**src/rtl/mask_bbox_rx.sv**
```systemverilog
// Bounding-box / pixel-count accumulator for a binary mask stream; results are handed off via a valid/ready pair.
// Optional feature: define MASK_BBOX_PIXCOUNT_EN to accumulate pix_count (otherwise it is tied to 0).
module mask_bbox_rx #(
  parameter int DATA_WIDTH = 8,
  parameter int IMG_W      = 640,
  parameter int IMG_H      = 480,
  parameter int LAT        = 3
) (
  input  logic                  clk,
  input  logic                  rst,
  input  logic                  pix_valid,
  input  logic                  pix_sof,
  input  logic [DATA_WIDTH-1:0] mask_in,
  input  logic                  res_ready,
  output logic                  res_valid,
  output logic                  found,
  output logic [15:0]           x_min,
  output logic [15:0]           x_max,
  output logic [15:0]           y_min,
  output logic [15:0]           y_max,
  output logic [31:0]           pix_count,
  output logic                  overrun,
  output logic                  busy
);

  typedef enum logic [1:0] {IDLE, ACTIVE, DONE} state_t;

  localparam logic [15:0] X_LAST = 16'(IMG_W - 1);
  localparam logic [15:0] Y_LAST = 16'(IMG_H - 1);

  state_t          state_q, state_d;
  logic [LAT-1:0]  dv_q, dv_d, ds_q, ds_d;
  logic [15:0]     x_q, x_d, y_q, y_d;
  logic            acc_found_q, acc_found_d;
  logic [15:0]     acc_xmin_q, acc_xmin_d, acc_xmax_q, acc_xmax_d;
  logic [15:0]     acc_ymin_q, acc_ymin_d, acc_ymax_q, acc_ymax_d;
  logic            res_valid_q, res_valid_d, found_q, found_d;
  logic [15:0]     xmin_q, xmin_d, xmax_q, xmax_d, ymin_q, ymin_d, ymax_q, ymax_d;
  logic            overrun_q, overrun_d;
`ifdef MASK_BBOX_PIXCOUNT_EN
  logic [31:0]     acc_cnt_q, acc_cnt_d, cnt_q, cnt_d, n_cnt;
`endif

  logic            a_valid, a_sof, det, take, restart, last;
  logic [15:0]     cur_x, cur_y, n_xmin, n_xmax, n_ymin, n_ymax;
  logic            n_found;
  logic            unused_mask_bits;

  assign a_valid          = dv_q[LAT-1];
  assign a_sof            = ds_q[LAT-1];
  assign det              = a_valid & mask_in[DATA_WIDTH-1];
  assign unused_mask_bits = ^mask_in;

  always_comb begin
    dv_d        = LAT'({dv_q, pix_valid});
    ds_d        = LAT'({ds_q, pix_sof});
    state_d     = state_q;
    x_d         = x_q;
    y_d         = y_q;
    acc_found_d = acc_found_q;
    acc_xmin_d  = acc_xmin_q;
    acc_xmax_d  = acc_xmax_q;
    acc_ymin_d  = acc_ymin_q;
    acc_ymax_d  = acc_ymax_q;
    res_valid_d = res_valid_q;
    found_d     = found_q;
    xmin_d      = xmin_q;
    xmax_d      = xmax_q;
    ymin_d      = ymin_q;
    ymax_d      = ymax_q;
    overrun_d   = overrun_q;
    take        = 1'b0;
    restart     = 1'b0;

    unique case (state_q)
      IDLE: begin
        if (a_valid && a_sof) begin
          take    = 1'b1;
          restart = 1'b1;
        end
      end
      ACTIVE: begin
        if (a_valid) begin
          take    = 1'b1;
          restart = a_sof;
        end
      end
      DONE: begin
        // A frame starting while the result is still pending is lost.
        if (a_valid && a_sof) overrun_d = 1'b1;
        if (res_ready) begin
          res_valid_d = 1'b0;
          state_d     = IDLE;
        end
      end
      default: state_d = IDLE;
    endcase

    // A frame start processes its own pixel as (0,0) against cleared accumulators.
    cur_x   = restart ? '0 : x_q;
    cur_y   = restart ? '0 : y_q;
    n_found = restart ? 1'b0 : acc_found_q;
    n_xmin  = restart ? '0 : acc_xmin_q;
    n_xmax  = restart ? '0 : acc_xmax_q;
    n_ymin  = restart ? '0 : acc_ymin_q;
    n_ymax  = restart ? '0 : acc_ymax_q;
`ifdef MASK_BBOX_PIXCOUNT_EN
    n_cnt   = restart ? '0 : acc_cnt_q;
`endif
    if (det) begin
      if (!n_found) begin
        n_xmin = cur_x;
        n_xmax = cur_x;
        n_ymin = cur_y;
        n_ymax = cur_y;
      end else begin
        if (cur_x < n_xmin) n_xmin = cur_x;
        if (cur_x > n_xmax) n_xmax = cur_x;
        if (cur_y < n_ymin) n_ymin = cur_y;
        if (cur_y > n_ymax) n_ymax = cur_y;
      end
      n_found = 1'b1;
`ifdef MASK_BBOX_PIXCOUNT_EN
      n_cnt   = n_cnt + 32'd1;
`endif
    end
    last = (cur_x == X_LAST) && (cur_y == Y_LAST);

`ifdef MASK_BBOX_PIXCOUNT_EN
    acc_cnt_d = acc_cnt_q;
    cnt_d     = cnt_q;
`endif
    if (take) begin
      acc_found_d = n_found;
      acc_xmin_d  = n_xmin;
      acc_xmax_d  = n_xmax;
      acc_ymin_d  = n_ymin;
      acc_ymax_d  = n_ymax;
`ifdef MASK_BBOX_PIXCOUNT_EN
      acc_cnt_d   = n_cnt;
`endif
      if (cur_x == X_LAST) begin
        x_d = '0;
        y_d = cur_y + 16'd1;
      end else begin
        x_d = cur_x + 16'd1;
        y_d = cur_y;
      end
      if (last) begin
        found_d     = n_found;
        xmin_d      = n_xmin;
        xmax_d      = n_xmax;
        ymin_d      = n_ymin;
        ymax_d      = n_ymax;
`ifdef MASK_BBOX_PIXCOUNT_EN
        cnt_d       = n_cnt;
`endif
        res_valid_d = 1'b1;
        state_d     = DONE;
      end else begin
        state_d     = ACTIVE;
      end
    end
  end

  always_ff @(posedge clk) begin
    if (rst) begin
      state_q     <= IDLE;
      dv_q        <= '0;
      ds_q        <= '0;
      x_q         <= '0;
      y_q         <= '0;
      acc_found_q <= 1'b0;
      acc_xmin_q  <= '0;
      acc_xmax_q  <= '0;
      acc_ymin_q  <= '0;
      acc_ymax_q  <= '0;
      res_valid_q <= 1'b0;
      found_q     <= 1'b0;
      xmin_q      <= '0;
      xmax_q      <= '0;
      ymin_q      <= '0;
      ymax_q      <= '0;
      overrun_q   <= 1'b0;
`ifdef MASK_BBOX_PIXCOUNT_EN
      acc_cnt_q   <= '0;
      cnt_q       <= '0;
`endif
    end else begin
      state_q     <= state_d;
      dv_q        <= dv_d;
      ds_q        <= ds_d;
      x_q         <= x_d;
      y_q         <= y_d;
      acc_found_q <= acc_found_d;
      acc_xmin_q  <= acc_xmin_d;
      acc_xmax_q  <= acc_xmax_d;
      acc_ymin_q  <= acc_ymin_d;
      acc_ymax_q  <= acc_ymax_d;
      res_valid_q <= res_valid_d;
      found_q     <= found_d;
      xmin_q      <= xmin_d;
      xmax_q      <= xmax_d;
      ymin_q      <= ymin_d;
      ymax_q      <= ymax_d;
      overrun_q   <= overrun_d;
`ifdef MASK_BBOX_PIXCOUNT_EN
      acc_cnt_q   <= acc_cnt_d;
      cnt_q       <= cnt_d;
`endif
    end
  end

  assign res_valid = res_valid_q;
  assign found     = found_q;
  assign x_min     = xmin_q;
  assign x_max     = xmax_q;
  assign y_min     = ymin_q;
  assign y_max     = ymax_q;
  assign overrun   = overrun_q;
  assign busy      = (state_q == ACTIVE);
`ifdef MASK_BBOX_PIXCOUNT_EN
  assign pix_count = cnt_q;
`else
  assign pix_count = '0;
`endif

endmodule

```
**config.mk**
```make
export PLATFORM = ihp-sg13g2
export DESIGN_NAME = mask_bbox_rx
export DESIGN_NICKNAME = d
export VERILOG_FILES = /design/src/rtl/mask_bbox_rx.sv
export SDC_FILE = /design/constraint.sdc
export NUM_CORES = 1
export LEC_CHECK = 0
export ABC_CLOCK_PERIOD_IN_PS = 3900
export BUFFER_PORTS_ARGS = -buffer_cell sg13g2_buf_1
export CAP_MARGIN = 10
export CORE_MARGIN = 25
export CORE_UTILIZATION = 30
export DETAILED_ROUTE_END_ITERATION = 6
export HOLD_SLACK_MARGIN = 0.06
export PLACE_DENSITY_LB_ADDON = 0.3
export SYNTH_ARGS = -nofsm -noshare
export SYNTH_HDL_FRONTEND = slang
export SYNTH_SLANG_ARGS = --single-unit
```
**constraint.sdc**
```tcl
create_clock -name clk -period 3.9 [get_ports clk]
set_clock_uncertainty 0.05 [all_clocks]
set_input_delay 0.39 -clock clk [delete_from_list [all_inputs] [get_ports clk]]
set_output_delay 0.39 -clock clk [all_outputs]
set_load 0.005 [all_outputs]
```
Yosys cells after proc, flatten, opt, wreduce, memory -nomap -nowiden

Cells that the tools add are included.

Flip-flop bits (word level): 172
Input bits: 13
Output and inout port bits: 100
Word-level logic and storage cells: 72

Add/subtract/negate cells: 2
$lt $le $gt $ge: 4
Eq/ne operators: 6
Muxes and demuxes: 35
Bitwise logic cells: 1
Reduce and logical (&&, ||, !) cells: 7

Operators with widths:

| cell                                                  | number |
|---|---|
| 2-to-1 mux 16 bit                                     | 20 |
| adder 16 x 1 -> 16 bit, second input constant         | 2 |
| > comparator 16 bit                                   | 2 |
| < comparator 16 bit                                   | 2 |
| == test 16 x 10 -> 1 bit, second input constant       | 1 |
| == test 16 x 9 -> 1 bit, second input constant        | 1 |
| 2-to-1 mux 1 bit                                      | 9 |
| 2-to-1 mux 2 bit                                      | 3 |
| AND reduction 2 bit                                   | 3 |
| one-hot mux 1 bit (2 select lines)                    | 2 |
| one-hot mux 2 bit (2 select lines)                    | 1 |
| inequality test 3 bit, second input constant          | 1 |
| == test 2 x 1 -> 1 bit, second input constant         | 1 |
| == test 2 bit, second input constant                  | 1 |
| logical AND 1 bit                                     | 2 |
| logical NOT 2 bit                                     | 1 |
| inequality test 2 x 1 -> 1 bit, second input constant | 1 |
| OR reduction 2 bit                                    | 1 |
| AND 1 bit                                             | 1 |

Depth between registers and ports, before layout

Depth after elaboration: 8
Mapped depth: 13
Mapped depth without buffers: 8

Worst setup path after synthesis

OpenSTA, ideal clock, no wires.

Path kind: register to register
Start: register x_q[11]
End: register y_q[15]
Setup time: 119 ps
Data arrival time: 1,680 ps
Required time: 3,731 ps
Slack: 2,051 ps
Cell stages (with the launch flop): 11
Cells stage by stage: dfrbpq_1 > buf_16 > or4_1 > nor4_2 > and4_1 > buf_4 > nand3_1 > nor4_2 > nand4_1 > xnor2_1 > nor2_2

Word-level cells in the longest chain between the ends: 3

RTL lines:

| element                  | line | text |
|---|---|---|
| from (decl)              | 33   | `logic [15:0] x_q, x_d, y_q, y_d;` |
| from (signal assigned)   | 171  | `x_q <= '0;` |
| from (signal assigned)   | 193  | `x_q <= x_d;` |
| 2-to-1 mux 16 bit        | 100  | `cur_x = restart ? '0 : x_q;` |
| == test 16 x 10 -> 1 bit | 142  | `if (cur_x == X_LAST) begin` |
| 2-to-1 mux 16 bit        | 142  |  |
| to (signal assigned)     | 194  | `y_q <= y_d;` |
| to (decl)                | 33   |  |

Every way passes these cells.
A chain may end at the register's enable or synchronous reset.

Final worst setup path

Start: register dv_q[2]
End: register xmin_q[9], in the netlist x_min[9]

Word-level cells in the longest chain between the ends: 8
Elaborated cells on any way between the ends: 19
Classes of those cells: order compare (1); eq/ne (2); mux (12); bitwise (1); reduce/logical (3)

RTL lines:

| element                              | line     | text |
|---|---|---|
| from (decl)                          | 32       | `logic [LAT-1:0] dv_q, dv_d, ds_q, ds_d;` |
| from (signal assigned)               | 191      | `dv_q <= dv_d;` |
| logical AND 1 bit                    | 77       | `if (a_valid && a_sof) begin` |
| 2-to-1 mux 1 bit                     | 77       |  |
| one-hot mux 1 bit (2 select lines)   | 75       | `unique case (state_q)` |
| 2-to-1 mux 16 bit (on tied branches) | 100, 103 |  |
| < comparator 16 bit                  | 117      | `if (cur_x < n_xmin) n_xmin = cur_x;` |
| 2-to-1 mux 16 bit                    | 117      |  |
| 2-to-1 mux 16 bit                    | 111      | `if (!n_found) begin` |
| 2-to-1 mux 16 bit                    | 110      | `if (det) begin` |
| to (signal assigned)                 | 202      | `xmin_q <= xmin_d;` |
| to (decl)                            | 38       | `logic [15:0] xmin_q, xmin_d, xmax_q, xmax_d, ymin_q, ymin_d, ymax_q, ymax_d;` |

Parallel ways exist; a longest one is shown, timed or not.

==> impl_metrics.ini <==
[pwr]
power_density_nw_per_um2 = 199.8
ir_drop_uv = 3817
p_leak_nw = 2525

[global_routing]
grt_max_degree = 17
antenna_found_initial = 0
grt_pass1_wl_mm = 66.18
grt_overflow = 0
grt_usage_pct = 6.533
grt_pass1_vias = 9318

[clock_tree]
ctsResizeCount = 0
clk_latency_ns = 0.40
cts_made_buffers = 49
cts_hold_buffers = 0
cts_tree = done
root_buffer = buf_8
cts_sinks = 172
clock_path_buffers = 3
postCtsSetupRepairBufs = 0
cts.clk_slew.worst_paths_ns = 0.03
cts_max_level = 5

[layout]
diodes = 0
nets = 1532
syn_to_final_growth_pct = 16.61
final_cell_mix = 172 x dfrbpq_1, 172 x tiehi, 165 x buf_1
fin_util_pct = 35.38
layout-drive-gt1-share_pct = 3.597
fillers = 3975

[route]
wirelength_mm = 44.49
drt_iter0_markers = 398
avgViaCountPerCell = 5.887
drc = 0
first_pass_iters = 5
wire_per_inst_um = 29.09
ant_nets = 0
vias = 9001

[sta]
fmax_mhz = 396.0
slew_viol_final = 0
drv_fanout = 1
setup_viol = 0
worst_slew_pin_slew_ns = 0.6391
fin_crit_ns = 2.525
rsz0062_at_grt = false
setup_tns_ns = 0
max_slew_margin_pct = 74.51
hold_viol_final = 0
period_share_pct = 64.75

[synthesis]
ys_types = 35
ys_warn_count = 1
syn_inst = 1243
avgSynthCellArea_um2 = 14.83
synth_seq_cells = 172
synthesis.area_um2 = 18430
yosysSeqAreaShare_pct = 45.72

[hold_path]
hold_class = in -> reg
hold_start = pix_valid

[critical_path]
cp-start-kind = flip-flop
cp.required_ns = 4.10
cpMaxStageDelayCell = nand3b_1
cp_top_family = simple AND/OR/NAND/NOR gates
path_class = reg -> reg
endpoint_kind = flip-flop
crit_start = dv_q[2]
cp_cell_sequence = nand3b_1 -> or2_1 -> nor3_1 -> and3_1 -> buf_1 -> buf_1 -> buf_1 -> buf_1 -> o21ai_1 -> a21oi_1
path_buf_inv = 4
cp.arrival_ns = 2.72
max_stage_delay_ns = 0.46
cp_common_cell = buf_1
reg2reg_from = dv_q[2]
critPathMaxFanout = 8

[die]
coreArea_um2 = 60740
num_rows = 65
dieHeight_um = 297.9
nWellTaps = 0
start_util_pct = 30.35
dieArea_um2 = 88720
die_width_um = 297.9
ios = 113

[place]
gp_congestion = 0.4938
portBuffers = 73
hpwl_mm = 35.00

[outcome]
status = complete, but fails checks
violations = max-fanout violations

[job]
cap_violations = 0
cells by family after synthesis:
family          count (synthesis)  synth area share (%)
mux                             8                0.7876
buf+inv                       200                 8.102
xor+xnor                       52                 4.095
compound gates                300                 16.67
other cells                     2               0.07876
flops                         172                 45.72
simple gates                  509                 24.54
metrics by stage:
| step | hold slack [ns] | std cells | worst slack [ns] | cell area [µm²] | total power, mW |
|---|---|---|---|---|---|
| 2_1_floorplan | 0.1964 | 1445 | 2.051 | 19900 | 2.463 |
| 3_3_place_gp | 0.1988 | 1468 | 1.410 | 19920 | 2.474 |
| 6_report | 0.1188 | 1529 | 1.375 | 21490 | 4.294 |
| 4_1_cts | 0.07596 | 1529 | 1.344 | 21490 | 4.321 |
| 5_1_grt | 0.09526 | 1529 | 1.190 | 21490 | 4.432 |
| 3_5_place_dp | 0.1991 | 1468 | 1.342 | 19920 | 2.474 |
sequential cells by signal, summed over array words and instances, names as in the netlist, 2 cells and up:
register,flops
acc_xmax_q,16
acc_xmin_q,16
acc_ymax_q,16
acc_ymin_q,16
x_max,16
x_min,16
x_q,16
y_max,16
y_min,16
y_q,16
ds_q,3
dv_q,3
state_q,2
layout make-up:
type	count	area, µm²	share of cell area [%]
clock buffers	49	1504	6.999
inverters	57	312.1	1.452
flip-flops and latches	172	8426	39.21
tie cells	204	1481	6.889
multi-input cells	869	8497	39.54
clock inverters	12	65.32	0.3039
repair buffers	166	1207	5.614
final timing paths:
kind               to  slack, ns  cells past startpoint
min           dv_q[0]       0.12                      2
max reg2reg  x_min[9]       1.37                     10
min reg2reg   ds_q[1]       0.21                      1
max          x_min[9]       1.37                     10
power breakdown:
group	internal [mW]	switching, mW	total [mW]
combinational	0.00877	0.0563	0.0652
sequential	2.39	0.000637	2.39
clock	1.23	0.607	1.84
worst reg2reg max path: cells and delay by family, from the launching register on:
family / cells / stage delay, ns
simple gates: 4 / 1.21
flops: 1 / 0.22
compound gates: 2 / 0.17
buf+inv: 4 / 0.76
synthesized netlist by cell type (all sizes together):
library cell	number	area [µm²]
dfrbpq	172	8426
buf	143	1181
o21ai	117	1061
nand2	116	841.9
nor2	99	722.1
a21oi	94	852.8
inv	57	312.1
nand2b	47	426.4
nand3	46	417.3
nor2b	46	417.3
a21o	43	546.1
nor3	40	362.9
xnor2	34	493.5
a221oi	31	450.0
and2	23	208.7
and3	18	228.6
nand4	18	196.0
xor2	18	261.3
nor4	16	206.8
a22oi	15	162.7
or2	12	108.9
and4	11	159.7
nand3b	10	127.0
mux2	8	145.2
or4	6	87.09
or3	1	12.70
tiehi	1	7.258
tielo	1	7.258
metal layers:
| metal | vias to the layer above | track usage (%) | routed length [µm] |
|---|---|---|---|
| Metal5 | - | 0 | 24 |
| Metal4 | 6 | 0.2503 | 1439 |
| Metal1 | 4697 | - | - |
| Metal3 | 179 | 11.46 | 21350 |
| Metal2 | 4119 | 14.72 | 21670 |
Note: power is estimated with default switching activity, not from simulation.
